==> src/rtl/raycast_wb_slave_regs_pkg.sv <==
// Register-map definitions shared by the raycaster Wishbone register file.
// Holds word indices, CTRL/STATUS bit positions and a big-endian byte
// insertion helper. The block is decoded at base 0x9C000000; only the
// low five address bits reach this slave.
package raycast_wb_slave_regs_pkg;

    // Aligned 32-bit word index, taken from byte address bits [4:2]
    typedef enum logic [2:0] {
        W_CTRL_STATUS = 3'd0,
        W_RAY_ADR     = 3'd1,
        W_RAY_COUNT   = 3'd2,
        W_OCT_ADR     = 3'd3,
        W_FB_ADR      = 3'd4,
        W_PERF_CYC    = 3'd5,
        W_RSVD6       = 3'd6,
        W_RSVD7       = 3'd7
    } word_e;

    // Byte positions of CTRL and STATUS inside word 0 (lowest offset = MS byte)
    localparam logic [1:0] POS_CTRL   = 2'd0;
    localparam logic [1:0] POS_STATUS = 2'd1;

    localparam int CTRL_START_BIT     = 0;
    localparam int CTRL_IRQ_EN_BIT    = 1;
    localparam int STATUS_DONE_BIT    = 0;
    localparam int STATUS_BUSY_BIT    = 1;
    localparam int STATUS_OVERRUN_BIT = 2;

    // Replace one byte of a big-endian word; pos 0 is bits [31:24]
    function automatic logic [31:0] put_be_byte(input logic [31:0] word,
                                                input logic [1:0]  pos,
                                                input logic [7:0]  value);
        logic [31:0] r;
        r = word;
        case (pos)
            2'd0:    r[31:24] = value;
            2'd1:    r[23:16] = value;
            2'd2:    r[15:8]  = value;
            default: r[7:0]   = value;
        endcase
        return r;
    endfunction

endpackage

==> src/rtl/raycast_wb_byte_wr.sv <==
// Write-lane selector: picks the single byte lane named by a one-hot
// Wishbone select and flags any select that is zero or multi-hot.
module raycast_wb_byte_wr (
    input  logic [31:0] dat,
    input  logic [3:0]  sel,
    output logic [7:0]  lane_byte,
    output logic        sel_err
);

    // One-hot lane mux; anything else is an error and yields no byte
    always_comb begin
        lane_byte = 8'h00;
        sel_err   = 1'b0;
        case (sel)
            4'b1000: lane_byte = dat[31:24];
            4'b0100: lane_byte = dat[23:16];
            4'b0010: lane_byte = dat[15:8];
            4'b0001: lane_byte = dat[7:0];
            default: sel_err   = 1'b1;
        endcase
    end

endmodule

==> src/rtl/raycast_wb_slave_regs.sv <==
// Wishbone B3 classic byte-register file for the raycaster core: config
// addresses, start/done handshake with the core and a level interrupt.
// Optional feature macro RAYC_PERF_CNT_EN adds the read-only PERF_CYC
// busy-cycle counter at byte offsets 0x14-0x17.
module raycast_wb_slave_regs
    import raycast_wb_slave_regs_pkg::*;
#(
    parameter logic [31:0] RAY_COUNT_RST = 32'd0,
    parameter logic [31:0] BUF_ADR_RST   = 32'd0
) (
    input  logic        wb_clk,
    input  logic        wb_rst,
    input  logic [31:0] wb_adr_i,
    input  logic [31:0] wb_dat_i,
    input  logic [3:0]  wb_sel_i,
    input  logic        wb_we_i,
    input  logic        wb_cyc_i,
    input  logic        wb_stb_i,
    input  logic [2:0]  wb_cti_i,
    input  logic [1:0]  wb_bte_i,
    output logic [31:0] wb_dat_o,
    output logic        wb_ack_o,
    output logic        wb_err_o,
    output logic        wb_rty_o,
    output logic        start_o,
    input  logic        done_i,
    output logic [31:0] ray_adr_o,
    output logic [31:0] ray_count_o,
    output logic [31:0] oct_adr_o,
    output logic [31:0] fb_adr_o,
    output logic        irq_o
);

    logic [7:0]  wr_byte;
    logic        sel_err;
    logic        req, wr_en, rd_req;
    word_e       wsel;
    logic [1:0]  bpos;
    logic        ctrl_wr, status_wr, start_wr, start_ok, start_ovr;
    logic        irq_en, busy, done, overrun;
    logic        done_nxt, irq_en_nxt;
    logic [31:0] rd_word;
    logic        unused;

    raycast_wb_byte_wr u_byte_wr (
        .dat       (wb_dat_i),
        .sel       (wb_sel_i),
        .lane_byte (wr_byte),
        .sel_err   (sel_err)
    );

    // A new request is one not already answered in the current cycle
    assign req    = wb_cyc_i & wb_stb_i & ~wb_ack_o & ~wb_err_o;
    assign wr_en  = req & wb_we_i & ~sel_err;
    assign rd_req = req & ~wb_we_i;
    assign wsel   = word_e'(wb_adr_i[4:2]);
    assign bpos   = wb_adr_i[1:0];

    assign ctrl_wr   = wr_en & (wsel == W_CTRL_STATUS) & (bpos == POS_CTRL);
    assign status_wr = wr_en & (wsel == W_CTRL_STATUS) & (bpos == POS_STATUS);
    assign start_wr  = ctrl_wr & wr_byte[CTRL_START_BIT];
    // A done arriving in the same cycle frees the core, so the start is taken
    assign start_ok  = start_wr & (~busy | done_i);
    assign start_ovr = start_wr & busy & ~done_i;

    assign wb_rty_o = 1'b0;
    assign unused   = ^{wb_adr_i[31:5], wb_cti_i, wb_bte_i};

`ifdef RAYC_PERF_CNT_EN
    logic [31:0] perf_cyc;

    // Busy-cycle counter: restarts with each accepted start, saturates
    always_ff @(posedge wb_clk) begin
        if (wb_rst)
            perf_cyc <= 32'd0;
        else if (start_ok)
            perf_cyc <= 32'd0;
        else if (busy && perf_cyc != 32'hFFFF_FFFF)
            perf_cyc <= perf_cyc + 32'd1;
    end
`endif

    // Next-state for done (done_i beats W1C) and irq_en, shared with irq_o
    always_comb begin
        done_nxt = done;
        if (done_i)
            done_nxt = 1'b1;
        else if (status_wr && wr_byte[STATUS_DONE_BIT])
            done_nxt = 1'b0;
        irq_en_nxt = ctrl_wr ? wr_byte[CTRL_IRQ_EN_BIT] : irq_en;
    end

    // Read mux: aligned word, big-endian packed; start always reads 0
    always_comb begin
        rd_word = 32'h0;
        case (wsel)
            W_CTRL_STATUS: rd_word = {6'b0, irq_en, 1'b0,
                                      5'b0, overrun, busy, done, 16'h0};
            W_RAY_ADR:     rd_word = ray_adr_o;
            W_RAY_COUNT:   rd_word = ray_count_o;
            W_OCT_ADR:     rd_word = oct_adr_o;
            W_FB_ADR:      rd_word = fb_adr_o;
`ifdef RAYC_PERF_CNT_EN
            W_PERF_CYC:    rd_word = perf_cyc;
`endif
            default:       rd_word = 32'h0;
        endcase
    end

    // Bus response: one-cycle ack or err, read data only in the ack cycle
    always_ff @(posedge wb_clk) begin
        if (wb_rst) begin
            wb_ack_o <= 1'b0;
            wb_err_o <= 1'b0;
            wb_dat_o <= 32'h0;
        end else begin
            wb_ack_o <= req & ~(wb_we_i & sel_err);
            wb_err_o <= req & wb_we_i & sel_err;
            wb_dat_o <= rd_req ? rd_word : 32'h0;
        end
    end

    // Control/status: start pulse, busy tracking, sticky flags, interrupt
    always_ff @(posedge wb_clk) begin
        if (wb_rst) begin
            start_o <= 1'b0;
            busy    <= 1'b0;
            done    <= 1'b0;
            overrun <= 1'b0;
            irq_en  <= 1'b0;
            irq_o   <= 1'b0;
        end else begin
            start_o <= start_ok;
            if (start_ok)
                busy <= 1'b1;
            else if (done_i)
                busy <= 1'b0;
            if (start_ovr)
                overrun <= 1'b1;
            else if (status_wr && wr_byte[STATUS_OVERRUN_BIT])
                overrun <= 1'b0;
            done   <= done_nxt;
            irq_en <= irq_en_nxt;
            irq_o  <= done_nxt & irq_en_nxt;
        end
    end

    // Config fields: one big-endian byte per accepted write
    always_ff @(posedge wb_clk) begin
        if (wb_rst) begin
            ray_adr_o   <= BUF_ADR_RST;
            ray_count_o <= RAY_COUNT_RST;
            oct_adr_o   <= BUF_ADR_RST;
            fb_adr_o    <= BUF_ADR_RST;
        end else if (wr_en) begin
            case (wsel)
                W_RAY_ADR:   ray_adr_o   <= put_be_byte(ray_adr_o, bpos, wr_byte);
                W_RAY_COUNT: ray_count_o <= put_be_byte(ray_count_o, bpos, wr_byte);
                W_OCT_ADR:   oct_adr_o   <= put_be_byte(oct_adr_o, bpos, wr_byte);
                W_FB_ADR:    fb_adr_o    <= put_be_byte(fb_adr_o, bpos, wr_byte);
                default:     ;
            endcase
        end
    end

endmodule
==> config.mk <==
export PLATFORM = asap7
export DESIGN_NAME = raycast_wb_slave_regs
export DESIGN_NICKNAME = d
export VERILOG_FILES = /design/src/rtl/raycast_wb_slave_regs_pkg.sv /design/src/rtl/raycast_wb_byte_wr.sv /design/src/rtl/raycast_wb_slave_regs.sv
export SDC_FILE = /design/constraint.sdc
export NUM_CORES = 1
export LEC_CHECK = 0
export BUFFER_PORTS_ARGS = -buffer_cell BUFx2_ASAP7_75t_R
export CELL_PAD_IN_SITES_DETAIL_PLACEMENT = 2
export CELL_PAD_IN_SITES_GLOBAL_PLACEMENT = 2
export CORE_AREA = 2 2 17.9 26
export CORNER = TC
export DETAILED_ROUTE_END_ITERATION = 6
export DIE_AREA = 0 0 19.9 28
export MAX_ROUTING_LAYER = M5
export PLACE_DENSITY = 0.78
export SLEW_MARGIN = 40
export SYNTH_ARGS = -nofsm -noshare
export SYNTH_HDL_FRONTEND = slang
export SYNTH_SLANG_ARGS = --single-unit
export TNS_END_PERCENT = 50
==> constraint.sdc <==
# times in ps, capacitances in fF
create_clock -name wb_clk -period 429 [get_ports wb_clk]
set_clock_uncertainty 15 [all_clocks]
set_input_delay 64.35 -clock wb_clk [delete_from_list [all_inputs] [get_ports wb_clk]]
set_output_delay 64.35 -clock wb_clk [all_outputs]
set_load 1 [all_outputs]
==> flow_summary.ini, run 1 <==
[run_status]
status = finished clean

[place]
place_hpwl_mm = 2.559
dp.cells = 1196
place_area_um2 = 127.5
io_buffer_count = 210
gp_congestion = 0.6072
post-place-ws_ps = 27.69

[detailed_routing]
m4_length_um = 333
drc = 0
m2_length_mm = 1.342
drtAntennaViolNets = 0
drt_iter0_drc = 170
wl_mm = 3.429
wl_per_cell_um = 2.786
drtPass1Iterations = 4
wl_m3_mm = 1.640
viasPerCell = 6.946
vias = 8550

[worst_setup_path]
worst-path-max-fanout = 16
crit_path_end_kind = flip-flop
cp_slowest_cell = OR4x1
r2r_start = wb_err_o$_SDFF_PP0_
required_ps = 477
worstPathCellList = AND4x1 -> AND2x2 -> OAI21x1 -> OR4x1 -> NAND2x1 -> OA211x2
path_class = reg2reg
critPathArrivalTime_ps = 412
reg2reg_depth = 6
r2r_end = ray_adr_o[29]$_SDFFE_PP0P_
max_stage_delay_ps = 101
cp-start-kind = flip-flop
reg2reg_setup_slack_ps = 65

[layout]
drive_gt1_frac = 0.4322
final_core_util = 0.3611
final_common_cell = BUFx2
syn_to_final_growth_pct = 21.32
multi_input_area_um2 = 48.03
final_cells = 1231
final_cell_area_um2 = 135.7
ff_latch_area_um2 = 48.99
layout_common_cells = 219 x BUFx2, 172 x INVx1, 168 x DFFHQNx1
nFillCells = 2173
nets = 1121
diodes = 0

[cts]
path_clk_slew_ps = 14
cts.htree.levels = 4
cts_sinks = 168
clk_latency_ps = 80
clockRootBuffer = BUFx8
clockBufferDepth = 2
cts_buffers = 17
cts_tree = built

[global_route]
grt_pass1_vias = 8300
overflow = 0
grt_usage = 0.09516
grt_pass1_wl_mm = 5.012
grt_max_degree = 73

[floorplanning]
io_pins = 244
initial_core_util = 0.2976
die_area_um2 = 557.2
die_x_um = 19.90
rows = 88
core_area_um2 = 375.9
die_y_um = 28

[timing]
setup_violations = 0
fin_setup_tns_ps = 0
worst_slew_pin_slew_ps = 158.4
period_needed_ps = 364.0
setup_slack_ps = 65.05
fmax_ghz = 2.748
finalCritPeriodShare = 0.8484
max-slew-margin-rel = 0.5050
slew_viol_final = 0
whs_ps = 9.653
finalHoldViolCount = 0
rsz0062_at_grt = false

[yosys]
ys.warnings.count = 1
avgSynthCellArea_um2 = 0.1298
yosys-top-cells-area = DFFHQNx1 44%, OA211x2 14%, NAND2x1 10%
syn_area_um2 = 111.9
synth_top_area_share = 0.4378
synth_cell_type_count = 30
ys_seq_area_frac = 0.4378
syn_nets = 941
syn_inst = 862
ys_seq_elements = 168
synth_top_cell_by_area = DFFHQNx1

[power]
ir_worst_vdd_mv = 3.320
powerDensity_nw_per_um2 = 8113
total_power_mw = 1.101
p_leak_nw = 137.9

[worst_hold_path]
hold_path.startpoint = done_i
hp-class = in2reg
hold_path_depth = 2
whs_endpoint = done$_SDFF_PP0_

[flow_run]
drv_cap = 0
-- Yosys cell counts (all sizes together) --
| cell type | n |
|---|---|
| AND2 | 6 |
| AND3 | 6 |
| AND4 | 3 |
| AO21 | 5 |
| AO221 | 7 |
| AO222 | 1 |
| AO32 | 7 |
| AOI21 | 1 |
| AOI211 | 1 |
| AOI221 | 2 |
| BUF | 79 |
| DFFHQN | 168 |
| INV | 174 |
| NAND2 | 132 |
| NOR2 | 8 |
| OA21 | 32 |
| OA211 | 133 |
| OA22 | 2 |
| OA222 | 2 |
| OAI21 | 3 |
| OAI22 | 60 |
| OR2 | 5 |
| OR3 | 18 |
| OR4 | 5 |
| TIELO | 1 |
| XOR2 | 1 |
-- metal layers --
layer	track usage	vias to the layer above	share of wire
M1	-	3233	-
M2	0.1554	4789	0.39
M3	0.1454	425	0.48
M4	0.03579	103	0.097
M5	0.02058	0	0.033
M6	-	0	0
M7	-	-	0
-- critical path: cells and delay by family (launching register included) --
| kind | cells | cell delay [ps] |
|---|---|---|
| simple gates | 4 | 194 |
| compound gates | 2 | 76 |
| flops | 1 | 56 |
-- registers in the layout, indices dropped and copies added, names as in the netlist --
signal / flops
fb_adr_o: 32
oct_adr_o: 32
ray_adr_o: 32
ray_count_o: 32
wb_dat_o: 32
busy: 1
done: 1
irq_en: 1
irq_o: 1
overrun: 1
start_o: 1
wb_ack_o: 1
wb_err_o: 1
-- power by group --
group / total, mW / leakage [nW] / internal [mW] / switching, mW
registers: 0.469 / 36.7 / 0.469 / 0.000870
logic: 0.0509 / 88.9 / 0.0163 / 0.0345
clock network: 0.581 / 12.3 / 0.385 / 0.196
total: 1.10 / 138 / 0.870 / 0.231
-- cells by family after synthesis --
logic type,after synthesis,synth area share
other cells,1,0.0003909
flops,168,0.4378
xor+xnor,1,0.001564
compound gates,256,0.2830
buf+inv,253,0.1325
simple gates,183,0.1446
-- final cells by class --
cell class,count,area share
clock buffer,31,0.05822
clock inverter,1,0.0007519
inverter,174,0.05639
multi-input combinational,440,0.3538
sequential,168,0.3609
tap,176,0.03781
tie,1,0.0003222
timing repair buffer,240,0.1318
-- timing repair --
| item | 4_1_cts | 5_1_grt |
|---|---|---|
| hold buffers | 3 | 0 |
| setup buffers | 0 | 0 |
| gates resized for setup | 0 | 0 |
| hold endpoints to repair | 3 | 0 |
-- worst max path at each step --
| stage | startpoint | end | slack, ps | cells past startpoint |
|---|---|---|---|---|
| global placement | wb_sel_i[0] | ray_count_o[15]$_SDFFE_PP0P_ | 30 | 6 |
| CTS | wb_err_o$_SDFF_PP0_ | ray_adr_o[29]$_SDFFE_PP0P_ | 64 | 6 |
| global route | wb_err_o$_SDFF_PP0_ | ray_adr_o[30]$_SDFFE_PP0P_ | 54 | 6 |
| finish | wb_err_o$_SDFF_PP0_ | ray_adr_o[29]$_SDFFE_PP0P_ | 65 | 6 |
| detailed placement | wb_sel_i[0] | ray_count_o[15]$_SDFFE_PP0P_ | 28 | 6 |
| floorplan | wb_stb_i | fb_adr_o[21]$_SDFFE_PP0P_ | 101 | 9 |
Note: power is estimated with default switching activity, not from simulation.
==> run 2, diff against run 1 <==
==> constraint.sdc (replaced) <==
# times in ps, capacitances in fF
create_clock -name wb_clk -period 370 [get_ports wb_clk]
set_clock_uncertainty 15 [all_clocks]
set_input_delay 55.5 -clock wb_clk [delete_from_list [all_inputs] [get_ports wb_clk]]
set_output_delay 55.5 -clock wb_clk [all_outputs]
set_load 1 [all_outputs]
==> run 2 against run 1 <==
Net effect: final area grew 1.5%; cell count increased by 1.5%; sequential power grew 16%; largest cell class unchanged; utilization grew 0.56 points.
==> flow_summary.ini, run 2 (synthesis gave the netlist of run 1 again) <==
[detailed_routing]
viasPerCell = 6.893
drtPass1Iterations = 4
highest_layer = M5
wl_mm = 3.414
vias = 8616
m2_length_mm = 1.346
m4_length_um = 337
wl_m3_mm = 1.632
drtAntennaViolNets = 0
drc = 0
drt_iter0_drc = 164
wl_per_cell_um = 2.731

[global_route]
grt_max_degree = 91
grt_pass1_vias = 8192
grt_pass1_wl_mm = 4.950
overflow = 0
grt_usage = 0.09366

[cts]
cts_tree = built
cts_setup_buffers = 0
ctsResizeCount = 0
cts.htree.levels = 4
cts_sinks = 168
clockBufferDepth = 2
cts_buffers = 17
cts.hold.buffers_added = 5
clk_latency_ps = 81
path_clk_slew_ps = 14
clockRootBuffer = BUFx8

[place]
io_buffer_count = 210
dp.cells = 1211
gp_congestion = 0.6040
place_hpwl_mm = 2.535

[worst_setup_path]
cp-start-kind = flip-flop
crit_path_end_kind = flip-flop
worst-path-max-fanout = 19
critPathLaunch = wb_err_o$_SDFF_PP0_
reg2reg_setup_slack_ps = 55
critPathArrivalTime_ps = 363
r2r_end = oct_adr_o[27]$_SDFFE_PP0P_
r2r_start = wb_err_o$_SDFF_PP0_
required_ps = 418
timing.critical_path.to = oct_adr_o[27]$_SDFFE_PP0P_
path_class = reg2reg
reg2reg_depth = 8

[timing]
finalHoldViolCount = 0
fin_setup_tns_ps = 0
worst_slew_pin_slew_ps = 108.0
rsz0062_at_grt = false
setup_violations = 0
fmax_ghz = 3.174
finalCritPeriodShare = 0.8514
period_needed_ps = 315.0
slew_viol_final = 0
max-slew-margin-rel = 0.6624

[power]
ir_worst_vdd_mv = 4.201
powerDensity_nw_per_um2 = 9244
p_leak_nw = 142.4

[layout]
layout_common_cells = 216 x BUFx2, 172 x INVx1, 168 x DFFHQNx1
drive_gt1_frac = 0.4423
final_common_cell = BUFx2
final_cells = 1250
syn_to_final_growth_pct = 23.19
diodes = 0
nets = 1140

[floorplanning]
die_x_um = 19.90
rows = 88
io_pins = 244
die_y_um = 28
core_area_um2 = 375.9
die_area_um2 = 557.2
initial_core_util = 0.2976

[worst_hold_path]
hold_path_depth = 3
hold_path.startpoint = wb_adr_i[2]
hp-class = in2reg

[run_status]
status = finished clean

[flow_run]
drv_cap = 0
-- run 2: final cells by class --
cell class | instances | area, um2
multi-input combinational | 440 | 48.03
sequential | 168 | 48.99
clock buffer | 27 | 7.421
tie | 1 | 0.04374
fill | 2180 | 238.1
timing repair buffer | 259 | 20.11
clock inverter | 5 | 0.4666
inverter | 174 | 7.655
tap | 176 | 5.132
-- run 2: through the flow --
stage                     power [mW]    util  hold WS, ps  setup slack (ps)  area [um2]
after floorplan               0.5977       -        37.22             50.41       111.9
after global placement        0.6191  0.3432        58.33             30.97       129.0
after detailed placement      0.6198  0.3432        60.11             30.63       129.0
after CTS                      1.280  0.3651        1.555             54.47       137.3
after global routing           1.299  0.3667        1.909             45.38       137.8
final                          1.274  0.3667        5.588             54.98       137.8
-- run 2: power breakdown --
part           switching (mW)  total (mW)  internal, mW
sequential            0.00101       0.544         0.543
clock                   0.240       0.668         0.428
combinational          0.0404      0.0624        0.0219
total                   0.281        1.27         0.993
-- run 2: worst min path at each step --
stage | endpoint | slack (ps)
floorplan | wb_ack_o$_SDFF_PP0_ | 37
global placement | overrun$_SDFFE_PP0P_ | 58
detailed placement | overrun$_SDFFE_PP0P_ | 60
CTS | wb_dat_o[25]$_SDFF_PP0_ | 2
global route | wb_dat_o[17]$_SDFF_PP0_ | 2
finish | wb_dat_o[25]$_SDFF_PP0_ | 6
-- run 2: layer usage --
metal	GRT usage	up-vias
M2	0.1529	4820
M6	-	0
M4	0.03579	95
M3	0.1442	430
M5	0.01827	0
M7	-	-
M1	-	3271
-- run 2: critical path, cell delays in order (launching register included) --
cell      delay [ps]
DFFHQNx1          55
AND4x1            40
AND2x2            26
OAI21x1           12
BUFx6f            26
OR4x1             41
BUFx3             35
NAND2x1           16
OA211x2           28
==> run 3, diff against run 2 <==
--- a/config.mk
+++ b/config.mk
@@ -14,8 +14,11 @@
 export DIE_AREA = 0 0 19.9 28
 export MAX_ROUTING_LAYER = M5
 export PLACE_DENSITY = 0.78
+export RECOVER_POWER = 100
 export SLEW_MARGIN = 40
 export SYNTH_ARGS = -nofsm -noshare
 export SYNTH_HDL_FRONTEND = slang
+export SYNTH_HIERARCHICAL = 1
+export SYNTH_MINIMUM_KEEP_SIZE = 0
 export SYNTH_SLANG_ARGS = --single-unit
 export TNS_END_PERCENT = 50
==> run 3 against run 2 <==
Net effect: total power fell by 2.9%; count of clock-buffer cells in the layout decreased by 2; sequential share of layout area grew 0.64 points; critical path depth is 3 lower; first-iteration DRC count is 1.8% higher; highest routed layer unchanged; routed wire length rose by 5.8%; die area unchanged; via count rose by 2.4%; fmax down 3.3%.
==> flow_summary.ini, run 3 <==
[yosys]
ys_seq_area_frac = 0.4396
synth_common_cells = 180 x INVx1, 168 x DFFHQNx1, 121 x OA211x2, 118 x AO21x1, 76 x AO22x1
async_flop_share = 0
synth_flop_cell = DFFHQNx1
ys_seq_elements = 168
syn_nets = 936
syn_inst = 857
ys.warnings.count = 33
synth_top_cell_by_area = DFFHQNx1
avgSynthCellArea_um2 = 0.1300
yosys-top-cells-area = DFFHQNx1 44%, OA211x2 13%, AO21x1 9.3%
syn_area_um2 = 111.5
synth_top_area_share = 0.4396
synth.most_common_cell = INVx1
synth_cell_type_count = 29

[layout]
ff_latch_area_um2 = 48.99
diodes = 0
final_core_util = 0.3602
layout_common_cells = 222 x BUFx2, 179 x INVx1, 168 x DFFHQNx1
nFillCells = 2172
nets = 1121
drive_gt1_frac = 0.4227
syn_to_final_growth_pct = 21.51
multi_input_area_um2 = 47.91
final_common_cell = BUFx2

[global_route]
grt_pass1_vias = 8721
grt_max_degree = 122
overflow = 0
grt_usage = 0.1005
grt_pass1_wl_mm = 5.304

[worst_setup_path]
r2r_end = oct_adr_o[23]$_SDFFE_PP0P_
path_class = reg2reg
worst-path-max-fanout = 20
cp-start-kind = flip-flop
r2r_start = wb_ack_o$_SDFF_PP0_
required_ps = 419
critPathArrivalTime_ps = 375
reg2reg_setup_slack_ps = 44
max_stage_delay_ps = 66
reg2reg_depth = 5
cp_num_buf_inv = 1
path_delay_family = simple AND/OR/NAND/NOR gates
crit_path_end_kind = flip-flop
worstPathCellList = AND4x1 -> AND5x1 -> BUFx2 -> AO21x1 -> OA211x2
cp_slowest_cell = AND5x1

[worst_hold_path]
hp-class = in2reg
whs_endpoint = done$_SDFF_PP0_
hold_path.startpoint = done_i
hold_path_depth = 3

[cts]
cts_sinks = 168
cts_buffers = 17
clockBufferDepth = 2
path_clk_slew_ps = 16
cts_tree = built
clockRootBuffer = BUFx8
clk_latency_ps = 80
ctsResizeCount = 0
cts.htree.levels = 4

[power]
pwr-share-clk = 0.512
ir_worst_vdd_mv = 5.151
sequentialPowerShare = 0.439
powerDensity_nw_per_um2 = 9139
p_int_uw = 958.2
p_leak_nw = 140.7
total_power_mw = 1.238
swShare = 0.2256
p_comb_frac = 0.048
p_sw_uw = 279.2

[timing]
setup_violations = 0
setup_slack_ps = 44.06
whs_ps = 5.711
fmax_ghz = 3.068
worst_slew_pin_slew_ps = 169.1
slew_viol_final = 0
finalHoldViolCount = 0
period_needed_ps = 325.9
max-slew-margin-rel = 0.4717
fin_setup_tns_ps = 0
rsz0062_at_grt = false
finalCritPeriodShare = 0.8809

[detailed_routing]
viasPerCell = 7.170
drt_iter0_drc = 167
drtPass1Iterations = 4
wl_per_cell_um = 2.934
drc = 0
vias = 8826
drtAntennaViolNets = 0
wl_mm = 3.612

[place]
io_buffer_count = 210
gp_congestion = 0.5700
post-place-ws_ps = -8.614
place_hpwl_mm = 2.534

[floorplanning]
die_area_um2 = 557.2
rows = 88
die_y_um = 28
die_x_um = 19.90
core_area_um2 = 375.9
io_pins = 244
initial_core_util = 0.2965

[run_status]
status = finished clean

[flow_run]
drv_cap = 0
[run 3: cells by family (layout without fill, tap and decap cells)]
| family | Yosys count | after routing | synth area share |
|---|---|---|---|
| other cells | 1 | 1 | 0.0003925 |
| buf+inv | 251 | 449 | 0.1238 |
| simple gates | 57 | 57 | 0.05560 |
| compound gates | 380 | 380 | 0.3807 |
| flops | 168 | 168 | 0.4396 |
[run 3: final cells by class]
cell class / count / share of cell area
well taps: 176 / 0.03790
inverters: 181 / 0.05868
flip-flops and latches: 168 / 0.3618
repair buffers: 236 / 0.1326
multi-input cells: 437 / 0.3538
clock buffers: 25 / 0.05039
tie cells: 1 / 0.0003230
clock inverters: 7 / 0.004522
[run 3: power groups by stage]
stage / clock, mW / combinational [mW] / sequential [mW]
floorplan: 0 / 0.0430 / 0.559
global placement: 0 / 0.0607 / 0.559
detailed placement: 0 / 0.0616 / 0.559
CTS: 0.641 / 0.0621 / 0.544
global route: 0.658 / 0.0635 / 0.542
finish: 0.634 / 0.0600 / 0.543
[run 3: routing by layer]
| layer | part of all wire | GRT usage | wire (um) | vias up |
|---|---|---|---|---|
| M3 | 0.49 | 0.1586 | 1767 | 403 |
| M2 | 0.38 | 0.1611 | 1385 | 4980 |
| M1 | - | - | - | 3341 |
| M4 | 0.093 | 0.03403 | 335 | 102 |
| M7 | 0 | - | 0 | - |
| M6 | 0 | - | 0 | 0 |
| M5 | 0.034 | 0.02212 | 122 | 0 |
[run 3: what timing repair did]
item                                   CTS  global route
setup buffers                            0             0
hold buffers                             3             0
endpoints found under the hold margin    7             0
[run 3: worst max path at each step]
stage / depth (start not counted) / end / from
floorplan: 9 / fb_adr_o[22]$_SDFFE_PP0P_ / wb_sel_i[1]
global placement: 10 / ray_adr_o[15]$_SDFFE_PP0P_ / wb_sel_i[1]
detailed placement: 10 / ray_adr_o[14]$_SDFFE_PP0P_ / wb_sel_i[1]
CTS: 5 / ray_adr_o[9]$_SDFFE_PP0P_ / wb_ack_o$_SDFF_PP0_
global route: 5 / fb_adr_o[23]$_SDFFE_PP0P_ / wb_ack_o$_SDFF_PP0_
finish: 5 / oct_adr_o[23]$_SDFFE_PP0P_ / wb_ack_o$_SDFF_PP0_
[run 3: per-stage QoR]
| stage | area [um2] | cells |
|---|---|---|
| 2_1_floorplan | 111.5 | 857 |
| 3_3_place_gp | 128.9 | 1196 |
| 3_5_place_dp | 128.9 | 1196 |
| 4_1_cts | 136.5 | 1231 |
| 5_1_grt | 135.4 | 1231 |
| 6_report | 135.4 | 1231 |
[run 3: tightest hold or removal path, cell delays in order]
cell and delay, ps:
BUFx2 15, BUFx2 21, OA21x2 24
